[src/rtl/max_pool_h_pair.sv]
// max_pool_h_pair: 2-wide stride-2 signed horizontal max-pool with pair repacking.
// Define MAX_POOL_H_CEIL_PAD_EN to keep an odd last-column feature (ceil mode).
module max_pool_h_pair #(
    parameter int feature_n_per_clk  = 4,
    parameter int feature_data_width = 16,
    parameter int simulation_delay   = 1
) (
    input  logic                                           clk,
    input  logic                                           rst_n,
    input  logic [feature_n_per_clk*feature_data_width-1:0] s_axis_data,
    input  logic [feature_n_per_clk*feature_data_width/8-1:0] s_axis_keep,
    input  logic [2:0]                                     s_axis_user,
    input  logic                                           s_axis_last,
    input  logic                                           s_axis_valid,
    output logic                                           s_axis_ready,
    output logic [feature_n_per_clk*feature_data_width-1:0] m_axis_data,
    output logic [feature_n_per_clk*feature_data_width/8-1:0] m_axis_keep,
    output logic [2:0]                                     m_axis_user,
    output logic                                           m_axis_last,
    output logic                                           m_axis_valid,
    input  logic                                           m_axis_ready
);

    localparam int FN  = feature_n_per_clk;
    localparam int FW  = feature_data_width;
    localparam int BPF = FW / 8;
    localparam int HN  = FN / 2;
    localparam int KW  = $clog2(FN + 1);

    if (FN < 2 || (FN % 2) != 0) begin : g_bad_fn
        $error("feature_n_per_clk must be even and >= 2");
    end
    if (FW < 8 || (FW % 8) != 0) begin : g_bad_fw
        $error("feature_data_width must be a multiple of 8");
    end
    if (simulation_delay < 0) begin : g_bad_dly
        $error("simulation_delay must be non-negative");
    end

    typedef enum logic {
        HALF_EMPTY = 1'b0,
        HALF_FULL  = 1'b1
    } state_t;

    state_t            state;
    state_t            state_nxt;
    logic [HN*FW-1:0]  hreg;
    logic [KW-1:0]     k;
    logic [KW-1:0]     pc;
    logic [KW-1:0]     pcp;
    logic [HN*FW-1:0]  pz;
    logic [HN*BPF-1:0] pk;
    logic              accept;
    logic              last_col;
    logic              load_h;
    logic              emit;
    logic [FN*FW-1:0]  out_data;
    logic [FN*BPF-1:0] out_keep;
    logic              unused_keep;

    assign s_axis_ready = ~m_axis_valid | m_axis_ready;
    assign accept       = s_axis_valid & s_axis_ready;
    assign last_col     = s_axis_user[0];
    assign unused_keep  = ^s_axis_keep;

    // Only the first keep byte of each feature marks it valid.
    always_comb begin
        k = '0;
        for (int i = 0; i < FN; i++) begin
            k = k + KW'(s_axis_keep[i*BPF]);
        end
    end

    assign pc = k >> 1;
`ifdef MAX_POOL_H_CEIL_PAD_EN
    assign pcp = pc + KW'(k[0]);
`else
    assign pcp = pc;
`endif

    // Lane pc (only reachable in ceil mode) carries the lone feature.
    always_comb begin
        pz = '0;
        pk = '0;
        for (int i = 0; i < HN; i++) begin
            if (KW'(i) < pcp) begin
                if (($signed(s_axis_data[2*i*FW +: FW]) >=
                     $signed(s_axis_data[(2*i+1)*FW +: FW])) ||
                    (KW'(i) == pc)) begin
                    pz[i*FW +: FW] = s_axis_data[2*i*FW +: FW];
                end else begin
                    pz[i*FW +: FW] = s_axis_data[(2*i+1)*FW +: FW];
                end
                pk[i*BPF +: BPF] = '1;
            end
        end
    end

    always_ff @(posedge clk or negedge rst_n) begin
        if (!rst_n) begin
            state <= HALF_EMPTY;
        end else begin
            state <= state_nxt;
        end
    end

    always_comb begin
        state_nxt = state;
        if (accept) begin
            if (last_col) begin
                state_nxt = HALF_EMPTY;
            end else if (state == HALF_EMPTY) begin
                state_nxt = HALF_FULL;
            end else begin
                state_nxt = HALF_EMPTY;
            end
        end
    end

    always_comb begin
        load_h   = 1'b0;
        emit     = 1'b0;
        out_data = '0;
        out_keep = '0;
        if (accept) begin
            unique case (1'b1)
                (!last_col && state == HALF_EMPTY): begin
                    load_h = 1'b1;
                end
                (state == HALF_FULL): begin
                    emit     = 1'b1;
                    out_data = {pz, hreg};
                    out_keep = {pk, {(HN*BPF){1'b1}}};
                end
                default: begin
                    emit     = (pcp != '0);
                    out_data = {{(HN*FW){1'b0}}, pz};
                    out_keep = {{(HN*BPF){1'b0}}, pk};
                end
            endcase
        end
    end

    always_ff @(posedge clk or negedge rst_n) begin
        if (!rst_n) begin
            hreg <= '0;
        end else if (load_h) begin
            hreg <= pz;
        end
    end

    always_ff @(posedge clk or negedge rst_n) begin
        if (!rst_n) begin
            m_axis_valid <= 1'b0;
            m_axis_data  <= '0;
            m_axis_keep  <= '0;
            m_axis_user  <= '0;
            m_axis_last  <= 1'b0;
        end else if (emit) begin
            m_axis_valid <= 1'b1;
            m_axis_data  <= out_data;
            m_axis_keep  <= out_keep;
            m_axis_user  <= s_axis_user;
            m_axis_last  <= s_axis_last;
        end else if (m_axis_ready) begin
            m_axis_valid <= 1'b0;
        end
    end

endmodule

[config.mk]
export PLATFORM = ihp-sg13g2
export DESIGN_NAME = max_pool_h_pair
export DESIGN_NICKNAME = d
export VERILOG_FILES = /design/src/rtl/max_pool_h_pair.sv
export SDC_FILE = /design/constraint.sdc
export NUM_CORES = 1
export LEC_CHECK = 0
export BUFFER_PORTS_ARGS = -buffer_cell sg13g2_buf_2
export CAP_MARGIN = 20
export CELL_PAD_IN_SITES_DETAIL_PLACEMENT = 0
export CELL_PAD_IN_SITES_GLOBAL_PLACEMENT = 1
export CORE_ASPECT_RATIO = 1.1
export CORE_MARGIN = 24
export CORE_UTILIZATION = 45
export CTS_CLUSTER_DIAMETER = 60
export DETAILED_ROUTE_END_ITERATION = 7
export GPL_ROUTABILITY_DRIVEN = 1
export GPL_TIMING_DRIVEN = 0
export PLACE_DENSITY_LB_ADDON = 0.1
export SETUP_SLACK_MARGIN = 0.05
export SLEW_MARGIN = 0
export SYNTH_ARGS = -nofsm -noshare
export SYNTH_HDL_FRONTEND = slang
export SYNTH_SLANG_ARGS = --single-unit
[constraint.sdc]
create_clock -name clk -period 2.8 [get_ports clk]
set_input_delay 0.14 -clock clk [delete_from_list [all_inputs] [get_ports clk]]
set_output_delay 0.14 -clock clk [all_outputs]
set_load 0.03 [all_outputs]
# Word-level counts from Yosys, hierarchy flattened
# Index checks and enable logic that the tools add are counted.
dict set report totals {
  ff_bits 110
  input_bits 80
  output_inout_bits 78
}
dict set report op_classes {
  add_sub_neg 3
  n_lt_le_gt_ge 4
  eq_ne 1
  mux 18
  n_bitwise 4
  reduce_logical 7
}
# op count
set op_table {}
lappend op_table {{one-hot mux 64 bit (2 select lines)} 1}
lappend op_table {{two-way mux 16 bit} 4}
lappend op_table {{two-way mux 64 bit} 1}
lappend op_table {{>= comparator 16 bit} 2}
lappend op_table {{one-hot mux 8 bit (2 select lines)} 1}
lappend op_table {{two-way mux 8 bit} 1}
lappend op_table {{two-way mux 1 bit} 7}
lappend op_table {{less-than comparator 1 x 2 -> 1 bit, first input constant} 2}
lappend op_table {{two-way mux 2 bit} 2}
lappend op_table {{adder 2 x 1 -> 3 bit} 1}
lappend op_table {{adder 3 x 1 -> 3 bit} 1}
lappend op_table {{zero test 3 bit} 1}
lappend op_table {{nonzero test 3 bit} 1}
lappend op_table {{adder 1 x 1 -> 2 bit} 1}
lappend op_table {{== test 1 x 2 -> 1 bit, first input constant} 1}
lappend op_table {{logical OR 1 bit} 2}
lappend op_table {{inverter 1 bit} 2}
lappend op_table {{one-hot mux 1 bit (2 select lines)} 1}
lappend op_table {{nonzero test 2 bit} 1}
lappend op_table {{AND 1 bit} 1}
lappend op_table {{logical AND 1 bit} 1}
lappend op_table {{zero test 1 bit} 1}
lappend op_table {{OR 1 bit} 1}

# Logic depth before layout (Yosys ltp)
# Gate-level depths: netlist of the first run.
dict set report logic_depth {
  depth_word 9
  depth_mapped 10
}

# Worst setup path before layout of the first run
# No wires, ideal clock.
dict set report synth_timing {
  path_kind {in2reg}
  from {in s_axis_data[16]}
  to {reg m_axis_data[37]}
  setup_ps 129
  arrival_ps 1226
  t_required_ps 2671
  setup_slack_ps 1445
  path_stages 9
  path_cell_list {nor2b_2 a221oi_1 a221oi_1 or3_1 a221oi_1 buf_4 buf_16 mux2_2 o21ai_1}
}
dict set report synth_via {
  elab_chain_cells 6
}
# item line_no
set synth_rtl {}
lappend synth_rtl {{from (decl)} 10} ;# input logic [feature_n_per_clk*feature_data_width-1:0] s_axis_data,
lappend synth_rtl {{>= comparator 16 bit} 87} ;# if (($signed(s_axis_data[2*i*FW +: FW]) >=
lappend synth_rtl {{logical OR 1 bit} 88} ;# $signed(s_axis_data[(2*i+1)*FW +: FW])) ||
lappend synth_rtl {{two-way mux 16 bit} 87}
lappend synth_rtl {{two-way mux 16 bit} 86} ;# if (KW'(i) < pcp) begin
lappend synth_rtl {{one-hot mux 64 bit (2 select lines)} 126} ;# unique case (1'b1)
lappend synth_rtl {{two-way mux 64 bit} 125} ;# if (accept) begin
lappend synth_rtl {{to (signal assigned)} 161} ;# m_axis_data <= out_data;
lappend synth_rtl {{to (decl)} 16} ;# output logic [feature_n_per_clk*feature_data_width-1:0] m_axis_data,
# No other way between the ends.
# A chain may end at the register's enable or synchronous reset.

# Final worst setup path of the first run
dict set report layout_timing {
  from {reg state}
  to {reg hreg[27]}
}
dict set report layout_via {
  elab_chain_cells 4
}
# item line_no
set layout_rtl {}
lappend layout_rtl {{from (decl)} 45} ;# state_t state;
lappend layout_rtl {{from (signal assigned)} 103} ;# state <= state_nxt;
lappend layout_rtl {{inverter 1 bit} 127} ;# (!last_col && state == HALF_EMPTY): begin
lappend layout_rtl {{logical AND 1 bit} 127}
lappend layout_rtl {{two-way mux 1 bit} 126}
lappend layout_rtl {{two-way mux 1 bit} 125}
lappend layout_rtl {{to (signal assigned)} 148} ;# hreg <= pz;
lappend layout_rtl {{to (decl)} 47} ;# logic [HN*FW-1:0] hreg;
# No other way between the ends.

==> flow_summary.yaml, run 1 <==
status:
  status: "complete, but fails checks"
  violations: "fanout limit"
cts:
  post-cts-setup-buffer-count: 0
  cts_buffers: 17
  post_cts_resized: 0
  clk_latency_ns: 0.30
  cts_tree: "done"
  cts_buffer_depth: 2
  cts.sinks: 106
  clk_pin_slew_ns: 0.03
  cts_max_level: 4
  cts_hold_buf: 0
  cts_root_buf: "buf_8"
final_layout:
  drive_gt1_share_pct: 29.3
  seqCellArea_um2: 5190
  layout.nets: 865
  diodes: 0
  fin_area_um2: 12200
  final_common_cell: "buf_2"
  multiInputGateArea_um2: 3670
  syn_to_final_growth_pct: 25.4
  fill_cells: 1146
  layout_common_cells: "161 x buf_2, 127 x o21ai_1, 106 x dfrbpq_1"
pwr:
  power_leakage_nw: 646
  pwr-share-comb_pct: 20.3
  pwr-share-clk_pct: 26.7
  p_int_w: 0.00370
  ir_drop_v: 0.00615
  switching_share_pct: 23.7
  powerDensity_nw_per_um2: 397
  p_seq_share_pct: 52.9
  p_sw_w: 0.00115
synth:
  avgSynthCellArea_um2: 17.0
  synth_area_um2: 9730
  synth_cells: 571
  syn-num-nets: 651
  synth-seq-area-share_pct: 53.4
  ys_ff_latch: 106
  synth_warnings: 1
  yosysUniqueCellTypes: 34
global_route:
  antenna_found_initial: 0
  grt_pass1_wl_mm: 35.8
  grt_max_degree: 17
  first_global_vias: 5052
  grtUsageTotal_pct: 8.34
  grt_overflow: 0
place:
  place_area_um2: 11400
  dp_hpwl_mm: 19.5
  portBuffers: 153
  place_congestion: 0.586
sta:
  finalSetupViolCount: 0
  hold_violations: 0
  finClkSkew_ns: 0.00763
  fin_crit_sh_pct: 60.4
  max_clock_freq_ghz: 0.591
  rsz0062_at_grt: "no"
  drv_slew: 0
  tightest_slew_ns: 0.284
  drv_fanout: 1
  slew_headroom_pct: 88.7
  worst_hold_slack_ns: 0.0280
  tns_ns: 0
  period_needed_ns: 1.69
drt:
  drt-initial-drc-count: 249
  wl_mm: 23.6
  drt_first_pass_iters: 4
  antenna_left: 0
  avgViaCountPerCell: 5.94
  wl_per_cell_um: 29.9
  post-route-drc-count: 0
  vias: 4688
critical_path:
  cp-start-kind: "flip-flop"
  endpoint_kind: "flip-flop"
  ff2ff_setup_slack_ns: 1.11
  worstPathMaxFanout: 8
  cp.required_ns: 2.97
  reg2regPathDepth: 10
  criticalPathCategory: "reg2reg"
  crit_arrival_ns: 1.86
  worstReg2RegStart: "state$_DFFE_PN0P_"
  rr_endpoint: "hreg[27]$_DFFE_PN0P_"
min_path:
  hold_end: "m_axis_user[1]$_DFFE_PN0P_"
  hp-class: "in2reg"
  hold_start: "s_axis_user[1]"
  hold_depth: 2
job:
  drv_cap: 0
floorplan:
  die_w_um: 188
  die_area_um2: 38100
  core_um2: 21200
  initial_core_util_pct: 45.9
  num_rows: 40
  ios: 158
  dieHeight_um: 202
  tap_cells: 0
## worst max path at each step
| stage | end | from | cells after the start |
|---|---|---|---|
| 2_1_floorplan | m_axis_data[37]$_DFFE_PN0P_ | s_axis_data[16] | 9 |
| 3_5_place_dp | m_axis_data[13]$_DFFE_PN0P_ | s_axis_data[16] | 11 |
| 5_1_grt | hreg[25]$_DFFE_PN0P_ | state$_DFFE_PN0P_ | 10 |
| 6_report | hreg[27]$_DFFE_PN0P_ | state$_DFFE_PN0P_ | 10 |
| 3_3_place_gp | m_axis_keep[1]$_DFFE_PN0P_ | rst_n | 1 |
| 4_1_cts | hreg[27]$_DFFE_PN0P_ | state$_DFFE_PN0P_ | 10 |
## power by group through the flow
stage | Clock [W] | Combinational, W | Sequential (W)
final | 0.00130 | 0.000985 | 0.00256
after floorplan | 0 | 0.000382 | 0.00277
after CTS | 0.00131 | 0.00100 | 0.00257
after detailed placement | 0 | 0.00100 | 0.00258
after global routing | 0.00137 | 0.00108 | 0.00259
after global placement | 0 | 0.000961 | 0.00258
## worst max-delay path, stage by stage (launching register included)
cell and delay [ns]:
dfrbpq_1 0.17, buf_1 0.13, inv_1 0.16, nand3_1 0.07, buf_2 0.10, buf_1 0.20
nand2b_1 0.12, buf_1 0.18, buf_2 0.14, buf_1 0.19, o21ai_1 0.10
## cells by family after synthesis
kind of cell,share of synthesized area [%]
DFF,53.4
xor gates and xnor gates,0.298
and+or+nand+nor,12.0
muxes,6.62
buffers and inverters,8.95
AOI/OAI and AO/OA,18.7
## cell usage after synthesis
library cell,number,area (µm²)
o21ai_1,127,1150
dfrbpq_1,106,5190
nand2_1,69,501
inv_1,65,354
a22oi_1,26,282
mux2_2,25,499
a21o_1,17,216
buf_1,16,116
nand2b_1,14,127
nor2_1,12,87.1
nor2b_1,11,99.8
buf_2,8,72.6
mux2_1,8,145
a221oi_1,7,102
a21oi_1,6,54.4
buf_4,6,87.1
buf_8,6,142
nand3_1,6,54.4
nor3_1,6,54.4
nor4_1,5,54.4
and4_1,3,43.5
nand2_2,3,32.7
nor2b_2,3,38.1
and2_1,2,18.1
inv_2,2,14.5
inv_4,2,21.8
nor2_2,2,21.8
xor2_1,2,29.0
a21oi_2,1,14.5
buf_16,1,45.4
inv_8,1,18.1
nand2b_2,1,14.5
nand4_1,1,10.9
or3_1,1,12.7
## per-layer routing
layer,vias to the layer above,track usage (%),wire length (µm)
Metal1,2453,-,-
Metal2,2164,21.3,12600
Metal3,71,13.0,10400
Metal4,0,0.0463,477
Metal5,-,0,0
## registers in the layout (all words and copies together), names as in the netlist
register      count
m_axis_user       3
state             1
m_axis_valid      1
hreg             32
m_axis_last       1
m_axis_keep       4
m_axis_data      64
## area by class of cell
type	instances	share of cell area, %
Inverter	70	3.35
Clock inverter	6	0.268
Multi-Input combinational cell	358	30.0
Buffer	37	3.79
Timing Repair Buffer	195	13.9
Sequential cell	106	42.6
Clock buffer	17	6.14
## per-stage QoR
stage / worst slack [ns] / util [%] / total power, W / cells
floorplan: 1.44 / - / 0.00316 / 571
global placement: 1.12 / 52.5 / 0.00354 / 724
detailed placement: 0.915 / 53.9 / 0.00358 / 766
CTS: 1.09 / 57.6 / 0.00488 / 789
global route: 0.957 / 57.6 / 0.00503 / 789
finish: 1.11 / 57.6 / 0.00485 / 789
(Power assumes the default switching activity.)
==> run 2: changes to the inputs <==
--- a/config.mk
+++ b/config.mk
@@ -5,13 +5,14 @@
 export SDC_FILE = /design/constraint.sdc
 export NUM_CORES = 1
 export LEC_CHECK = 0
+export ABC_AREA = 1
 export BUFFER_PORTS_ARGS = -buffer_cell sg13g2_buf_2
 export CAP_MARGIN = 20
 export CELL_PAD_IN_SITES_DETAIL_PLACEMENT = 0
 export CELL_PAD_IN_SITES_GLOBAL_PLACEMENT = 1
 export CORE_ASPECT_RATIO = 1.1
 export CORE_MARGIN = 24
-export CORE_UTILIZATION = 45
+export CORE_UTILIZATION = 42
 export CTS_CLUSTER_DIAMETER = 60
 export DETAILED_ROUTE_END_ITERATION = 7
 export GPL_ROUTABILITY_DRIVEN = 1
==> constraint.sdc (replaced) <==
create_clock -name clk -period 1.8 [get_ports clk]
set_input_delay 0.09 -clock clk [delete_from_list [all_inputs] [get_ports clk]]
set_output_delay 0.09 -clock clk [all_outputs]
set_load 0.03 [all_outputs]
==> run 2 against run 1 <==
  * The flow still finishes with violations (fanout limit)
  * Sequential share of layout area fell by 1.6 points
  * Sequential power grew 62%
  * Via count increased by 11%
  * Synthesized cell count up 14%
  * Clock power up 57%
  * Combinational power grew 84%
==> flow_summary.yaml, run 2 <==
min_path:
  hold_start: "m_axis_ready"
  hp-class: "in2reg"
synth:
  yosysUniqueCellTypes: 31
  synth_area_um2: 10000
  synth_top_area_share_pct: 51.9
  synth_warnings: 1
  synth_cells: 649
  yosysMostFrequentCell: "nand2_1"
  avgSynthCellArea_um2: 15.4
  synth-seq-area-share_pct: 51.9
  synth_top_flop_cell: "dfrbpq_1"
  synth_area_leaders: "dfrbpq_1 52%, nand2_1 9.3%, o21ai_1 6.9%"
  synthTopCellsByCount: "128 x nand2_1, 106 x dfrbpq_1, 76 x o21ai_1, 75 x inv_1, 38 x a21oi_1"
  ys_ff_latch: 106
  syn-num-nets: 729
  synth_top_cell_by_area: "dfrbpq_1"
final_layout:
  drive_gt1_share_pct: 29.9
  layout.nets: 961
  largest_reg_flops: 64
  fin_cells: 885
  largest_register: "m_axis_data"
  syn_to_final_growth_pct: 26.8
  layout_common_cells: "168 x buf_2, 127 x nand2_1, 106 x dfrbpq_1"
  final_common_cell: "buf_2"
  top_regs: "m_axis_data: 64 flops, hreg: 32 flops, m_axis_keep: 4 flops"
  diodes: 0
critical_path:
  startpoint: "s_axis_data[9]"
  criticalPathCategory: "in2reg"
  cp.required_ns: 1.96
  slowest_stage: "nand3b_1"
  critical_path.max_stage_delay_ns: 0.17
  path_cells: "buf_2, xnor2_1, nand3b_1, nor3_2, nand2b_1, a21oi_1, o21ai_1, o21ai_1, buf_4, buf_2, buf_8, buf_2, a21oi_2, o21ai_1, buf_2, o21ai_1"
  crit_arrival_ns: 1.79
  worstPathMaxFanout: 8
  endpoint_kind: "flip-flop"
  cp-start-kind: "input port"
  crit_family: "buffers and inverters"
  worstReg2RegStart: "state$_DFFE_PN0P_"
  worst-path-buf-inv: 6
global_route:
  grt_pass1_wl_mm: 39.9
  grt_max_degree: 17
  grtUsageTotal_pct: 8.68
  grt_overflow: 0
  antenna_found_initial: 0
  first_global_vias: 5357
floorplan:
  num_rows: 42
  core_um2: 23300
  initial_core_util_pct: 42.9
  die_w_um: 195
  die_area_um2: 41000
  tap_cells: 0
  dieHeight_um: 210
  ios: 158
cts:
  clk_latency_ns: 0.30
  cts_root_buf: "buf_8"
  cts_tree: "done"
  clk_pin_slew_ns: 0.03
  cts.sinks: 106
  cts_max_level: 4
  cts_buffers: 17
  cts_buffer_depth: 2
sta:
  finClkSkew_ns: 0.00453
  fin_crit_sh_pct: 90.5
  slew_headroom_pct: 89.3
  tightest_slew_ns: 0.268
  drv_slew: 0
  rsz0062_at_grt: "no"
  drv_fanout: 1
  worst_hold_slack_ns: 0.0336
  setup_ws_ns: 0.172
  finalSetupViolCount: 0
  tns_ns: 0
  period_needed_ns: 1.63
  hold_violations: 0
  max_clock_freq_ghz: 0.614
place:
  dp_hpwl_mm: 21.9
  placed_cells: 854
  pre_cts_ws_ns: -0.366
  portBuffers: 153
  place_congestion: 0.565
pwr:
  powerDensity_nw_per_um2: 631
  power_leakage_nw: 733
  ir_drop_v: 0.0125
drt:
  antenna_left: 0
  vias: 5203
  wl_per_cell_um: 30.1
  drt-initial-drc-count: 267
  post-route-drc-count: 0
  wl_mm: 26.6
  avgViaCountPerCell: 5.88
  drt_first_pass_iters: 4
status:
  status: "complete, but fails checks"
  violations: "fanout limit"
job:
  drv_cap: 0
==> run 2: final timing paths <==
path	to	slack, ns	depth (start not counted)
setup / recovery	m_axis_data[8]$_DFFE_PN0P_	0.17	16
hold / removal	m_axis_valid$_DFFE_PN0P_	0.03	3
setup reg to reg	m_axis_data[20]$_DFFE_PN0P_	0.22	13
hold reg to reg	m_axis_data[36]$_DFFE_PN0P_	0.29	2
max in group asynchronous	m_axis_data[12]$_DFFE_PN0P_	0.80	6
min in group asynchronous	m_axis_data[53]$_DFFE_PN0P_	0.31	3
==> run 2: what timing repair did <==
item                                   CTS  global route
endpoints found under the hold margin    4             0
hold buffers                             4             0
setup buffers                            1             3
pin swaps                                1             1
gates resized for setup                  7             9
setup endpoints to repair               50            68
==> run 2: through the flow <==
stage / total power (W) / util (%) / instance area, µm²
after global placement: 0.00589 / 48.8 / 11400
final: 0.00800 / 54.4 / 12700
after detailed placement: 0.00600 / 50.5 / 11800
after floorplan: 0.00518 / - / 10000
after global routing: 0.00833 / 54.4 / 12700
after CTS: 0.00805 / 54.2 / 12600
==> run 2: worst min-delay path, cell delays in order <==
cell and delay (ns):
buf_2 0.05, nand2b_1 0.09, nand2_1 0.06
==> run 2: power by group <==
| group | internal [W] | switching [W] | total, W |
|---|---|---|---|
| combinational | 0.000637 | 0.00117 | 0.00181 |
| sequential | 0.00397 | 0.000193 | 0.00416 |
| clock | 0.00134 | 0.000696 | 0.00204 |
==> run 2: kinds of logic after synthesis <==
logic type             share of synthesized area (%)
multiplexers                                    3.27
buffers and inverters                           8.07
AND/OR/NAND/NOR                                 20.8
AO/OA/AOI/OAI                                   15.6
XOR/XNOR                                       0.290
flip-flops                                      51.9
==> run 2: final cells by class <==
cell class	instances	area, µm²
Multi-Input combinational cell	427	4010
Timing Repair Buffer	213	1890
Sequential cell	106	5190
Inverter	82	466
Buffer	34	347
Clock buffer	17	749
Clock inverter	6	32.7
Fill cell	1374	10600
==> run 2: routing by layer <==
layer   routed length (µm)  GRT usage (%)  up-vias
Metal2               14400           22.3     2441
Metal5                   0              0        -
Metal1                   -              -     2671
Metal4                 485          0.257        0
Metal3               11700           13.2       91
==> run 3: changes to the inputs <==
--- a/config.mk
+++ b/config.mk
@@ -8,11 +8,11 @@
 export ABC_AREA = 1
 export BUFFER_PORTS_ARGS = -buffer_cell sg13g2_buf_2
 export CAP_MARGIN = 20
-export CELL_PAD_IN_SITES_DETAIL_PLACEMENT = 0
-export CELL_PAD_IN_SITES_GLOBAL_PLACEMENT = 1
+export CELL_PAD_IN_SITES_DETAIL_PLACEMENT = 1
+export CELL_PAD_IN_SITES_GLOBAL_PLACEMENT = 2
 export CORE_ASPECT_RATIO = 1.1
 export CORE_MARGIN = 24
-export CORE_UTILIZATION = 42
+export CORE_UTILIZATION = 34
 export CTS_CLUSTER_DIAMETER = 60
 export DETAILED_ROUTE_END_ITERATION = 7
 export GPL_ROUTABILITY_DRIVEN = 1
==> run 3 against run 2 <==
  * The flow still finishes with violations (fanout limit)
  * Sequential share of layout area hardly changed
  * Hold slack better by 0.055 ns
  * Global-route usage is 0.67 points lower
  * Via count is 1.6% lower
  * First-iteration DRC count is 31% lower
  * Non-clock buffer count is 4 lower
  * Clock power hardly changed
  * Clock-buffer cell count stayed put
  * Highest routed layer unchanged
==> flow_summary.yaml, run 3 (same netlist as run 2, synthesis figures left out) <==
status:
  status: "complete, but fails checks"
  violations: "fanout limit"
sta:
  fin_crit_sh_pct: 89.9
  tns_ns: 0
  drv_fanout: 1
  drv_slew: 0
  worst_hold_slack_ns: 0.0882
  rsz0062_at_grt: "no"
  slew_headroom_pct: 89.0
  period_needed_ns: 1.62
  max_clock_freq_ghz: 0.618
  setup_ws_ns: 0.182
  finalSetupViolCount: 0
  tightest_slew_ns: 0.275
  hold_violations: 0
  finClkSkew_ns: 0.0118
floorplan:
  die_w_um: 212
  num_rows: 46
  tap_cells: 0
  ios: 158
  core_um2: 28400
  initial_core_util_pct: 35.2
  die_area_um2: 48200
  dieHeight_um: 228
pwr:
  power_leakage_nw: 974
  powerDensity_nw_per_um2: 634
  ir_drop_v: 0.0191
place:
  pre_cts_ws_ns: -0.403
  portBuffers: 153
  placed_cells: 852
  place_congestion: 0.552
  dp_hpwl_mm: 24.2
final_layout:
  diodes: 0
  largest_register: "m_axis_data"
  drive_gt1_share_pct: 30.4
  top_regs: "m_axis_data: 64 flops, hreg: 32 flops, m_axis_keep: 4 flops"
  final_util_pct: 44.7
  syn_to_final_growth_pct: 26.7
  largest_reg_flops: 64
  layout_common_cells: "170 x buf_2, 127 x nand2_1, 106 x dfrbpq_1"
  final_common_cell: "buf_2"
  fin_cells: 881
  layout.nets: 957
global_route:
  first_global_vias: 5593
  use_metal2_pct: 20.2
  grt_util_metal3_pct: 12.6
  antenna_found_initial: 0
  grt_overflow: 0
  grtUsageTotal_pct: 8.01
  metal4_usage_pct: 0.0549
  grt_max_degree: 17
  grt_busiest_layer: "Metal2"
  grt_pass1_wl_mm: 42.6
cts:
  cts_buffers: 17
  cts_tree: "done"
  cts.sinks: 106
  clk_latency_ns: 0.30
  clk_pin_slew_ns: 0.03
  cts_root_buf: "buf_8"
  cts_buffer_depth: 2
  cts_max_level: 4
critical_path:
  worstPathMaxFanout: 8
  cp-start-kind: "input port"
  cpMostUsedCell: "buf_2"
  cp.required_ns: 1.98
  path_cells: "buf_2, dlygate4sd3_1, nand2b_1, nand2_2, nor2_1, buf_1, buf_4, nor2_1, buf_4, inv_2, buf_2, buf_2, buf_2, nand2_2, nand2_2"
  slowest_stage: "dlygate4sd3_1"
  endpoint_kind: "flip-flop"
  critical_path.max_stage_delay_ns: 0.36
  criticalPathCategory: "in2reg"
  crit_arrival_ns: 1.80
drt:
  wl_per_cell_um: 33.2
  drt_first_pass_iters: 4
  antenna_left: 0
  wl_mm: 29.2
  post-route-drc-count: 0
  drt-initial-drc-count: 183
  avgViaCountPerCell: 5.81
  vias: 5120
job:
  drv_cap: 0
min_path:
  hp-class: "in2reg"
==> run 3: changes by cell type in the layout (fill, tap and decap cells not counted), sizes merged <==
cell and delta:
dlygate4sd3 +1, buf -5
==> run 3: through the flow <==
stage               cell area [µm²]  total power [W]
CTS                           12600          0.00810
detailed placement            11800          0.00603
finish                        12700          0.00803
floorplan                     10000          0.00518
global placement              11400          0.00591
global route                  12700          0.00837
==> run 3: power by group <==
part / switching (W) / total [W] / internal, W
Sequential: 0.000198 / 0.00417 / 0.00397
Combinational: 0.00119 / 0.00182 / 0.000635
Clock: 0.000699 / 0.00204 / 0.00134
Total: 0.00209 / 0.00803 / 0.00594
==> run 3: final cells by class <==
class                           count  area (µm²)
Fill cell                        2040       15700
Sequential cell                   106        5190
Clock buffer                       17         749
Multi-Input combinational cell    427        4010
Clock inverter                      6        32.7
Inverter                           82         468
Buffer                             33         334
Timing Repair Buffer              210        1890
==> run 3: what timing repair did <==
item                                    4_1_cts  5_1_grt
setup buffers                                 1        1
resized for setup                             9       11
hold endpoints to repair                      5        0
pin swaps                                     1        0
endpoints found under the setup margin       52       70
hold buffers                                  5        0
==> run 3: layer usage <==
layer   part of all wire (%)  up-vias  routed length [µm]
Metal4                  0.95        0                 277
Metal2                    55     2424               16000
Metal1                     -     2649                   -
Metal5                     0        -                   0
Metal3                    44       47               13000
==> run 3: worst max-delay path, delay by kind of cell <==
| family | cells | cell delay, ns |
|---|---|---|
| buffers and inverters | 9 | 1.26 |
| AND/OR/NAND/NOR | 6 | 0.43 |
==> run 3: worst paths after layout <==
| check | start | end | slack [ns] | cells past startpoint |
|---|---|---|---|---|
| worst max register to register | m_axis_valid$_DFFE_PN0P_ | m_axis_data[23]$_DFFE_PN0P_ | 0.23 | 13 |
| max in group asynchronous | rst_n | hreg[6]$_DFFE_PN0P_ | 0.79 | 5 |
| worst max-delay path | m_axis_ready | m_axis_data[23]$_DFFE_PN0P_ | 0.18 | 15 |
| min in group asynchronous | rst_n | m_axis_data[58]$_DFFE_PN0P_ | 0.17 | 2 |
| worst min register to register | m_axis_data[33]$_DFFE_PN0P_ | m_axis_data[33]$_DFFE_PN0P_ | 0.29 | 2 |
| worst min-delay path | s_axis_valid | state$_DFFE_PN0P_ | 0.09 | 5 |
